### config.mk
export PLATFORM = asap7
export DESIGN_NAME = dl_controller_flat
export DESIGN_NICKNAME = d
export VERILOG_FILES = /design/src/rtl/dl_if.sv /design/src/rtl/dl_controller.sv /design/src/flat_wrapper.sv
export SDC_FILE = /design/constraint.sdc
export NUM_CORES = 1
export LEC_CHECK = 0
export BUFFER_PORTS_ARGS = -buffer_cell BUFx3_ASAP7_75t_R
export CORE_MARGIN = 1.5
export CORE_UTILIZATION = 45
export CORNER = BC
export CTS_CLUSTER_SIZE = 24
export DETAILED_ROUTE_END_ITERATION = 8
export PLACE_DENSITY = 0.7
export SLEW_MARGIN = 25
export SYNTH_ARGS = -nofsm -noshare
export SYNTH_HDL_FRONTEND = slang
export SYNTH_SLANG_ARGS = --single-unit
### constraint.sdc
# times in ps, capacitances in fF
create_clock -name CLK -period 400 [get_ports CLK]
set_clock_uncertainty 5 [all_clocks]
set_input_delay 0 -clock CLK [delete_from_list [all_inputs] [get_ports CLK]]
set_output_delay 0 -clock CLK [all_outputs]
set_load 0.5 [all_outputs]
### src/rtl/dl_if.sv
// Core/memory signal bundle for the data-load controller.
// The master side drives requests and memory data; the controller is the slave.
interface dl_if;
    logic [63:0] data;
    logic        mr1, mr2, mr3, mr4;
    logic [15:0] maddr1, maddr2, maddr3, maddr4;
    logic        memread;
    logic [15:0] memaddr;
    logic [15:0] dout1, dout2, dout3, dout4;
    logic        dv1, dv2, dv3, dv4;

    modport master (
        output data, mr1, mr2, mr3, mr4,
        output maddr1, maddr2, maddr3, maddr4,
        input  memread, memaddr,
        input  dout1, dout2, dout3, dout4,
        input  dv1, dv2, dv3, dv4
    );

    modport slave (
        input  data, mr1, mr2, mr3, mr4,
        input  maddr1, maddr2, maddr3, maddr4,
        output memread, memaddr,
        output dout1, dout2, dout3, dout4,
        output dv1, dv2, dv3, dv4
    );
endinterface

### src/rtl/dl_controller.sv
// Four-core data-load controller: merges same-line reads into one memory
// access, serialises distinct lines by fixed priority (core 1 first).
module dl_controller #(
    parameter int WORD_W = 16,
    parameter int ADDR_W = 16
) (
    input  logic CLK,
    input  logic RSTN,
    dl_if.slave  bus
);

    logic [3:0]        mr;
    logic [ADDR_W-1:0] maddr [4];
    logic [WORD_W-1:0] dout  [4];
    logic [ADDR_W-1:0] sa    [4];
    logic [3:0]        dv;
    logic [3:0]        pending;
    logic [3:0]        served;
    logic [ADDR_W-3:0] lead;

    assign mr       = {bus.mr4, bus.mr3, bus.mr2, bus.mr1};
    assign maddr[0] = bus.maddr1;
    assign maddr[1] = bus.maddr2;
    assign maddr[2] = bus.maddr3;
    assign maddr[3] = bus.maddr4;

    function automatic logic [WORD_W-1:0] lane_sel(
        input logic [63:0] d,
        input logic [1:0]  sel
    );
        logic [WORD_W-1:0] r;
        unique case (sel)
            2'd0: r = d[63:48];
            2'd1: r = d[47:32];
            2'd2: r = d[31:16];
            2'd3: r = d[15:0];
        endcase
        return r;
    endfunction

    // A held request stays served until its address moves away from SA
    always_comb begin
        pending = '0;
        for (int i = 0; i < 4; i++)
            pending[i] = mr[i] & (~dv[i] | (maddr[i] != sa[i]));
    end

    // Descending scan so the lowest-numbered pending core wins
    always_comb begin
        lead = '0;
        for (int i = 3; i >= 0; i--)
            if (pending[i])
                lead = maddr[i][ADDR_W-1:2];
    end

    always_comb begin
        served = '0;
        for (int i = 0; i < 4; i++)
            served[i] = pending[i] & (maddr[i][ADDR_W-1:2] == lead);
    end

    assign bus.memread = |pending;
    assign bus.memaddr = {2'b00, lead};

    always_ff @(posedge CLK or negedge RSTN) begin
        if (!RSTN) begin
            for (int i = 0; i < 4; i++) begin
                dout[i] <= '0;
                sa[i]   <= '0;
            end
            dv <= '0;
        end else begin
            for (int i = 0; i < 4; i++) begin
                if (served[i]) begin
                    dout[i] <= lane_sel(bus.data, maddr[i][1:0]);
                    sa[i]   <= maddr[i];
                    dv[i]   <= 1'b1;
                end else if (!mr[i]) begin
                    dv[i] <= 1'b0;
                end
            end
        end
    end

    assign bus.dout1 = dout[0];
    assign bus.dout2 = dout[1];
    assign bus.dout3 = dout[2];
    assign bus.dout4 = dout[3];
    assign bus.dv1   = dv[0];
    assign bus.dv2   = dv[1];
    assign bus.dv3   = dv[2];
    assign bus.dv4   = dv[3];

endmodule

### src/flat_wrapper.sv
// flat-port wrapper written by rule: the top's interface ports become plain ports
module dl_controller_flat 
#(
    parameter int WORD_W = 16,
    parameter int ADDR_W = 16
)
  (CLK, RSTN, bus_data, bus_mr1, bus_mr2, bus_mr3, bus_mr4, bus_maddr1, bus_maddr2, bus_maddr3, bus_maddr4, bus_memread, bus_memaddr, bus_dout1, bus_dout2, bus_dout3, bus_dout4, bus_dv1, bus_dv2, bus_dv3, bus_dv4);
  dl_if bus_i ();
  input  logic CLK;
  input  logic RSTN;
  input wire logic [$bits(bus_i.data)-1:0] bus_data;
  input wire logic [$bits(bus_i.mr1)-1:0] bus_mr1;
  input wire logic [$bits(bus_i.mr2)-1:0] bus_mr2;
  input wire logic [$bits(bus_i.mr3)-1:0] bus_mr3;
  input wire logic [$bits(bus_i.mr4)-1:0] bus_mr4;
  input wire logic [$bits(bus_i.maddr1)-1:0] bus_maddr1;
  input wire logic [$bits(bus_i.maddr2)-1:0] bus_maddr2;
  input wire logic [$bits(bus_i.maddr3)-1:0] bus_maddr3;
  input wire logic [$bits(bus_i.maddr4)-1:0] bus_maddr4;
  output wire logic [$bits(bus_i.memread)-1:0] bus_memread;
  output wire logic [$bits(bus_i.memaddr)-1:0] bus_memaddr;
  output wire logic [$bits(bus_i.dout1)-1:0] bus_dout1;
  output wire logic [$bits(bus_i.dout2)-1:0] bus_dout2;
  output wire logic [$bits(bus_i.dout3)-1:0] bus_dout3;
  output wire logic [$bits(bus_i.dout4)-1:0] bus_dout4;
  output wire logic [$bits(bus_i.dv1)-1:0] bus_dv1;
  output wire logic [$bits(bus_i.dv2)-1:0] bus_dv2;
  output wire logic [$bits(bus_i.dv3)-1:0] bus_dv3;
  output wire logic [$bits(bus_i.dv4)-1:0] bus_dv4;
  assign bus_i.data = bus_data;
  assign bus_i.mr1 = bus_mr1;
  assign bus_i.mr2 = bus_mr2;
  assign bus_i.mr3 = bus_mr3;
  assign bus_i.mr4 = bus_mr4;
  assign bus_i.maddr1 = bus_maddr1;
  assign bus_i.maddr2 = bus_maddr2;
  assign bus_i.maddr3 = bus_maddr3;
  assign bus_i.maddr4 = bus_maddr4;
  assign bus_memread = bus_i.memread;
  assign bus_memaddr = bus_i.memaddr;
  assign bus_dout1 = bus_i.dout1;
  assign bus_dout2 = bus_i.dout2;
  assign bus_dout3 = bus_i.dout3;
  assign bus_dout4 = bus_i.dout4;
  assign bus_dv1 = bus_i.dv1;
  assign bus_dv2 = bus_i.dv2;
  assign bus_dv3 = bus_i.dv3;
  assign bus_dv4 = bus_i.dv4;
  dl_controller #(.WORD_W(WORD_W), .ADDR_W(ADDR_W)) u_core (.CLK(CLK), .RSTN(RSTN), .bus(bus_i));
endmodule
==> results.yml, run 1 <==
drt:
  dr.pass1.iters: 4
  antenna_left: 0
  drc: 0
  drt_wl_total_um: 5720
  drt_iter0_drc: 519
  wl_per_cell_um: 2.55
  vias: 16800
  viasPerCell: 7.49
floorplan:
  dieArea_um2: 489
  row_count: 70
  floorplan.initialDensity_pct: 45.6
  boundaryPins: 219
  core-area_um2: 360
  die_w_um: 22.1
  die_h_um: 22.1
critical_path:
  critPathRequiredTime_ps: 442
  ff2ff_path_depth: 12
  critPathKind: "reg2reg"
  crit_arrival_ps: 439
  crit_path_end_kind: "register"
  timing.rr.start: "u_core.sa[51]"
  reg2reg_to: "u_core.bus.dout4[10]"
  start_kind: "register"
  ff2ff_setup_slack_ps: 4
  worstPathMaxFanout: 25
clocking:
  clk_transition_reported_paths_ps: 13
  clock_path_buffers: 2
  cts-root-buf: "BUFx4"
  clkSinkCount: 132
  htree_levels: 4
  cts_tree: "done"
  cts_buffers: 17
  worstSkewPairLatency_ps: 63
global_route:
  grt_pass1_vias: 14400
  grt_usage_pct: 13.4
  grt_pass1_wl_um: 8180
  gr-total-overflow: 0
  grt_max_degree: 66
pwr:
  leakagePower_nw: 141
  worst_ir_drop_vdd_uv: 3670
  p_per_area_nw_per_um2: 7310
  total_power_mw: 1.68
synth:
  synth_top_area_share_pct: 30.4
  synth.distinct_cells: 44
  syn_avg_cell_area_um2: 0.125
  synth_top_area_cell: "DFFASRHQNx1"
  syn_inst: 1319
  synth_seq_cells: 132
  ys_seq_area_share_pct: 30.4
  syn_area_um2: 164
  synthTopCellsByArea: "DFFASRHQNx1, OA211x2, OAI21x1"
  yosysWarnings: 1
place:
  numPortBuffers: 216
  dp_cells: 1757
  gp_congestion: 0.644
  dp_hpwl_um: 4000
  pre_cts_slack_ps: 2.30
run_status:
  failed_checks: "hold timing"
  status: "finished with violations"
sta:
  hold_slack_ps: -0.584
  worstMarginPinSlew_ps: 225
  finalWorstSetupSlack_ps: 3.51
  fmax_mhz: 2520
  setup_violations: 0
  hold_violations: 2
  fin_crit_ps: 396
  post-route-period-util_pct: 99.1
  drv_slew: 0
  rsz0062_at_grt: "yes"
  slew_headroom_pct: 29.7
run:
  cap_violations: 0
cells_and_area:
  multi_input_area_um2: 96.3
  final_common_cell: "BUFx2"
  layout.cells.most_common_list: "BUFx2, BUFx3, INVx1"
  fill_cells: 1892
  seq_area_um2: 50.0
  nets: 2219
  antennaDiodeCount: 0
  drive_gt1_share_pct: 49.1
  area_delta_synth_final_pct: 39.7
  final_cells: 2238
min_path:
  hp-class: "in2async"
[critical path, stage by stage (launching register included)]
cell         delay [ps]
DFFASRHQNx1          46
XNOR2x2              28
OR4x1                25
OR5x1                41
OAI21x1              15
BUFx6f               20
NAND2x1              30
OR3x1                28
AO33x2               30
OR4x1                36
BUFx6f               23
OR4x1                33
OAI21x1               6
[cell families (layout without fill, tap and decap cells)]
| group | count (synthesis) | count (layout) | share of synthesized area (%) |
|---|---|---|---|
| AOI/OAI and AO/OA | 438 | 438 | 30.6 |
| xor gates and xnor gates | 66 | 66 | 6.47 |
| buffers and inverters | 310 | 957 | 10.9 |
| DFF | 132 | 132 | 30.4 |
| other | 2 | 134 | 0.0532 |
| and+or+nand+nor | 371 | 371 | 21.5 |
[sequential cells by signal (all words and copies together), names as in the netlist]
register,cells
u_core.bus.dout2,16
u_core.bus.dout1,16
u_core.bus.dout4,16
u_core.dv,4
u_core.bus.dout3,16
u_core.sa,64
[synth_stat cells (all sizes together)]
master and instances:
INV 189, DFFASRHQN 132, AO21 121, BUF 121, OR4 105, NAND2 103, OA211 103, OAI21 102
NOR2 64, XNOR2 40, OA21 34, AND2 30, XOR2 26, OR3 24, AO221 21, AND3 13
AO32 10, OR5 9, AO31 8, AO22 7, OR2 7, AND4 6, NOR3 6, AO222 5
AOI21 5, AOI22 5, AOI211 4, AOI221 4, NAND3 4, OAI22 4, AO211 2, AO33 2
OA31 1, TIEHI 1, TIELO 1
[final cells by class]
| cell class | instances | share of cell area (%) |
|---|---|---|
| Multi-Input combinational cell | 875 | 42.0 |
| Timing Repair Buffer | 736 | 25.9 |
| Sequential cell | 132 | 21.8 |
| Inverter | 189 | 3.60 |
| Tie cell | 134 | 2.55 |
| Tap cell | 140 | 1.78 |
| Clock buffer | 20 | 1.70 |
| Clock inverter | 12 | 0.673 |
[routing by layer]
layer / wire length [µm] / vias up / share of wire, % / track usage (%)
M5: 189 / 4 / 3.3 / 3.01
M3: 2880 / 1568 / 50 / 28.0
M7: 0 / - / 0 / 0
M2: 1790 / 9017 / 31 / 29.6
M6: 1 / 0 / 0.017 / 0
M4: 856 / 171 / 15 / 4.68
M1: - / 6007 / - / -
[report_power, final]
part | internal [mW] | switching, mW
combinational | 0.354 | 0.290
sequential | 0.468 | 0.0432
clock | 0.293 | 0.231
total | 1.11 | 0.564
[metrics by stage]
step | utilization (%) | TNS (ps) | area (µm²)
after floorplan | - | 0 | 170
after detailed placement | 53.0 | 0 | 191
after CTS | 61.8 | 0 | 223
final | 63.7 | 0 | 230
after global placement | 53.0 | 0 | 191
after global routing | 63.7 | -3.65 | 230
[how the worst max path moves through the flow]
stage	startpoint	end	slack, ps	cells past startpoint
after floorplan	u_core.sa[30]	u_core.sa[20]	9	13
after global placement	u_core.sa[8]	u_core.bus.dout2[8]	3	12
after detailed placement	u_core.sa[8]	u_core.bus.dout2[13]	2	12
after CTS	u_core.sa[8]	u_core.bus.dout2[13]	0.3	12
after global routing	u_core.sa[51]	u_core.bus.dout4[8]	-0.9	12
final	u_core.sa[51]	u_core.bus.dout4[10]	4	12
[timing repair]
item / CTS / global route
setup endpoints to repair: 0 / 90
gates resized for setup: 0 / 6
setup buffers: 0 / 11
hold buffers: 360 / 78
endpoints found under the hold margin: 179 / 79
Power figures use the tool's default switching activity.
==> run 2, diff against run 1 <==
--- a/config.mk
+++ b/config.mk
@@ -5,7 +5,7 @@
 export SDC_FILE = /design/constraint.sdc
 export NUM_CORES = 1
 export LEC_CHECK = 0
-export BUFFER_PORTS_ARGS = -buffer_cell BUFx3_ASAP7_75t_R
+export BUFFER_PORTS_ARGS = -buffer_cell BUFx2_ASAP7_75t_R
 export CORE_MARGIN = 1.5
 export CORE_UTILIZATION = 45
 export CORNER = BC
==> results.yml, run 2 (synthesis results as in run 1) <==
sta:
  post-route-period-util_pct: 100
  drv_slew: 0
  worstMarginPinSlew_ps: 245
  setup_violations: 8
  finalWorstSetupSlack_ps: -1.11
  fin_crit_ps: 401
  hold_violations: 1
  rsz0062_at_grt: "yes"
  fmax_mhz: 2490
  hold_slack_ps: -5.84
  slew_headroom_pct: 23.5
critical_path:
  start_kind: "register"
  path_cells: "XNOR2x2, OR4x1, OR5x1, OAI21x1, BUFx3, AND2x4, BUFx4f, AO222x2, XOR2x2, OR4x2, BUFx6f, OR4x1, OAI21x1"
  crit_arrival_ps: 445
  slowest_stage: "DFFASRHQNx1"
  critPathRequiredTime_ps: 443
  worst-path-buf-inv: 3
  crit_family: "simple AND/OR/NAND/NOR gates"
  worstPathMaxFanout: 29
  critPathMaxStageDelay_ps: 46
  critPathKind: "reg2reg"
  crit_path_end_kind: "register"
clocking:
  worstSkewPairLatency_ps: 65
  htree_levels: 4
  clk_transition_reported_paths_ps: 14
  clkSinkCount: 132
  cts_tree: "done"
  cts_buffers: 17
  clock_path_buffers: 2
  cts-root-buf: "BUFx4"
floorplan:
  die_w_um: 22.1
  row_count: 70
  boundaryPins: 219
  floorplan.initialDensity_pct: 45.6
  dieArea_um2: 489
  core-area_um2: 360
  die_h_um: 22.1
drt:
  drc: 0
  antenna_left: 0
  wl_per_cell_um: 2.63
  drt_wl_total_um: 5890
  vias: 17100
  dr.pass1.iters: 4
  viasPerCell: 7.64
  drt_iter0_drc: 458
cells_and_area:
  final_cells: 2243
  largest_reg_flops: 64
  final_common_cell: "BUFx2"
  layout.cells.most_common_list: "BUFx2, INVx1, DFFASRHQNx1, TIEHIx1, AO21x1"
  area_delta_synth_final_pct: 39.3
  nets: 2224
  antennaDiodeCount: 0
  regMostFlops: "u_core.sa"
  final_core_util_pct: 63.5
  drive_gt1_share_pct: 49.5
  fill_cells: 1885
place:
  dp_hpwl_um: 3970
  dp_cells: 1748
  gp_congestion: 0.648
  numPortBuffers: 216
  pre_cts_slack_ps: 3.23
global_route:
  grt_pass1_vias: 14900
  grt_max_degree: 66
  gr-total-overflow: 0
  grt_usage_pct: 13.8
  grt_pass1_wl_um: 8400
pwr:
  worst_ir_drop_vdd_uv: 3400
  p_per_area_nw_per_um2: 7370
  leakagePower_nw: 136
run:
  cap_violations: 0
run_status:
  status: "finished with violations"
  failed_checks: "hold timing, setup timing"
min_path:
  hp-class: "in2reg"
## run 2: report_power, final
| group | leakage [nW] | switching, mW | total (mW) | internal [mW] |
|---|---|---|---|---|
| logic | 116 | 0.290 | 0.623 | 0.333 |
| clock network | 4.71 | 0.282 | 0.554 | 0.273 |
| registers | 15.8 | 0.0433 | 0.510 | 0.467 |
## run 2: metal layers
metal | wire length (µm) | up-vias | global-route usage [%]
M7 | 0 | - | 0
M6 | 2 | 0 | 0
M5 | 218 | 6 | 3.75
M4 | 969 | 217 | 5.10
M3 | 2930 | 1760 | 28.0
M2 | 1770 | 9146 | 30.3
M1 | - | 6017 | -
## run 2: worst paths after layout
path / start / to / slack, ps / cells past startpoint
max reg2reg: u_core.sa[48] / u_core.bus.dout4[6] / -1 / 13
min reg2reg: u_core.bus.dout4[15] / u_core.bus.dout4[15] / 33 / 1
min: bus_maddr1[0] / u_core.sa[48] / -6 / 3
max in group asynchronous: RSTN / u_core.sa[14] / 315 / 5
min in group asynchronous: RSTN / u_core.sa[49] / 0.5 / 6
max: u_core.sa[48] / u_core.bus.dout4[6] / -1 / 13
## run 2: tightest hold or removal path, cell delays in order
cell and delay, ps:
BUFx2 13, BUFx3 29, AO21x1 29
## run 2: area by class of cell
type                            instances  area, µm²  share of cell area, %
Tap cell                              140       4.08                   1.78
Clock buffer                           17       3.37                   1.47
Sequential cell                       132       50.0                   21.9
Clock inverter                         15       3.62                   1.58
Multi-Input combinational cell        875       96.6                   42.2
Tie cell                              134       5.86                   2.56
Inverter                              189       8.27                   3.61
Timing Repair Buffer                  741       57.2                   25.0
## run 2: timing repair
action	4_1_cts	5_1_grt
gates resized for setup	1	18
hold buffers	358	84
hold endpoints to repair	186	77
pin swaps	1	9
cloned	0	3
setup buffers	0	18
setup endpoints to repair	3	84
## run 2: through the flow
step	power, mW	setup TNS, ps	instance area [µm²]
after floorplan	0.867	0	170
after global placement	1.01	0	187
after detailed placement	1.01	0	187
after CTS	1.65	0	220
after global routing	1.73	-34.7	229
final	1.69	-2.92	229
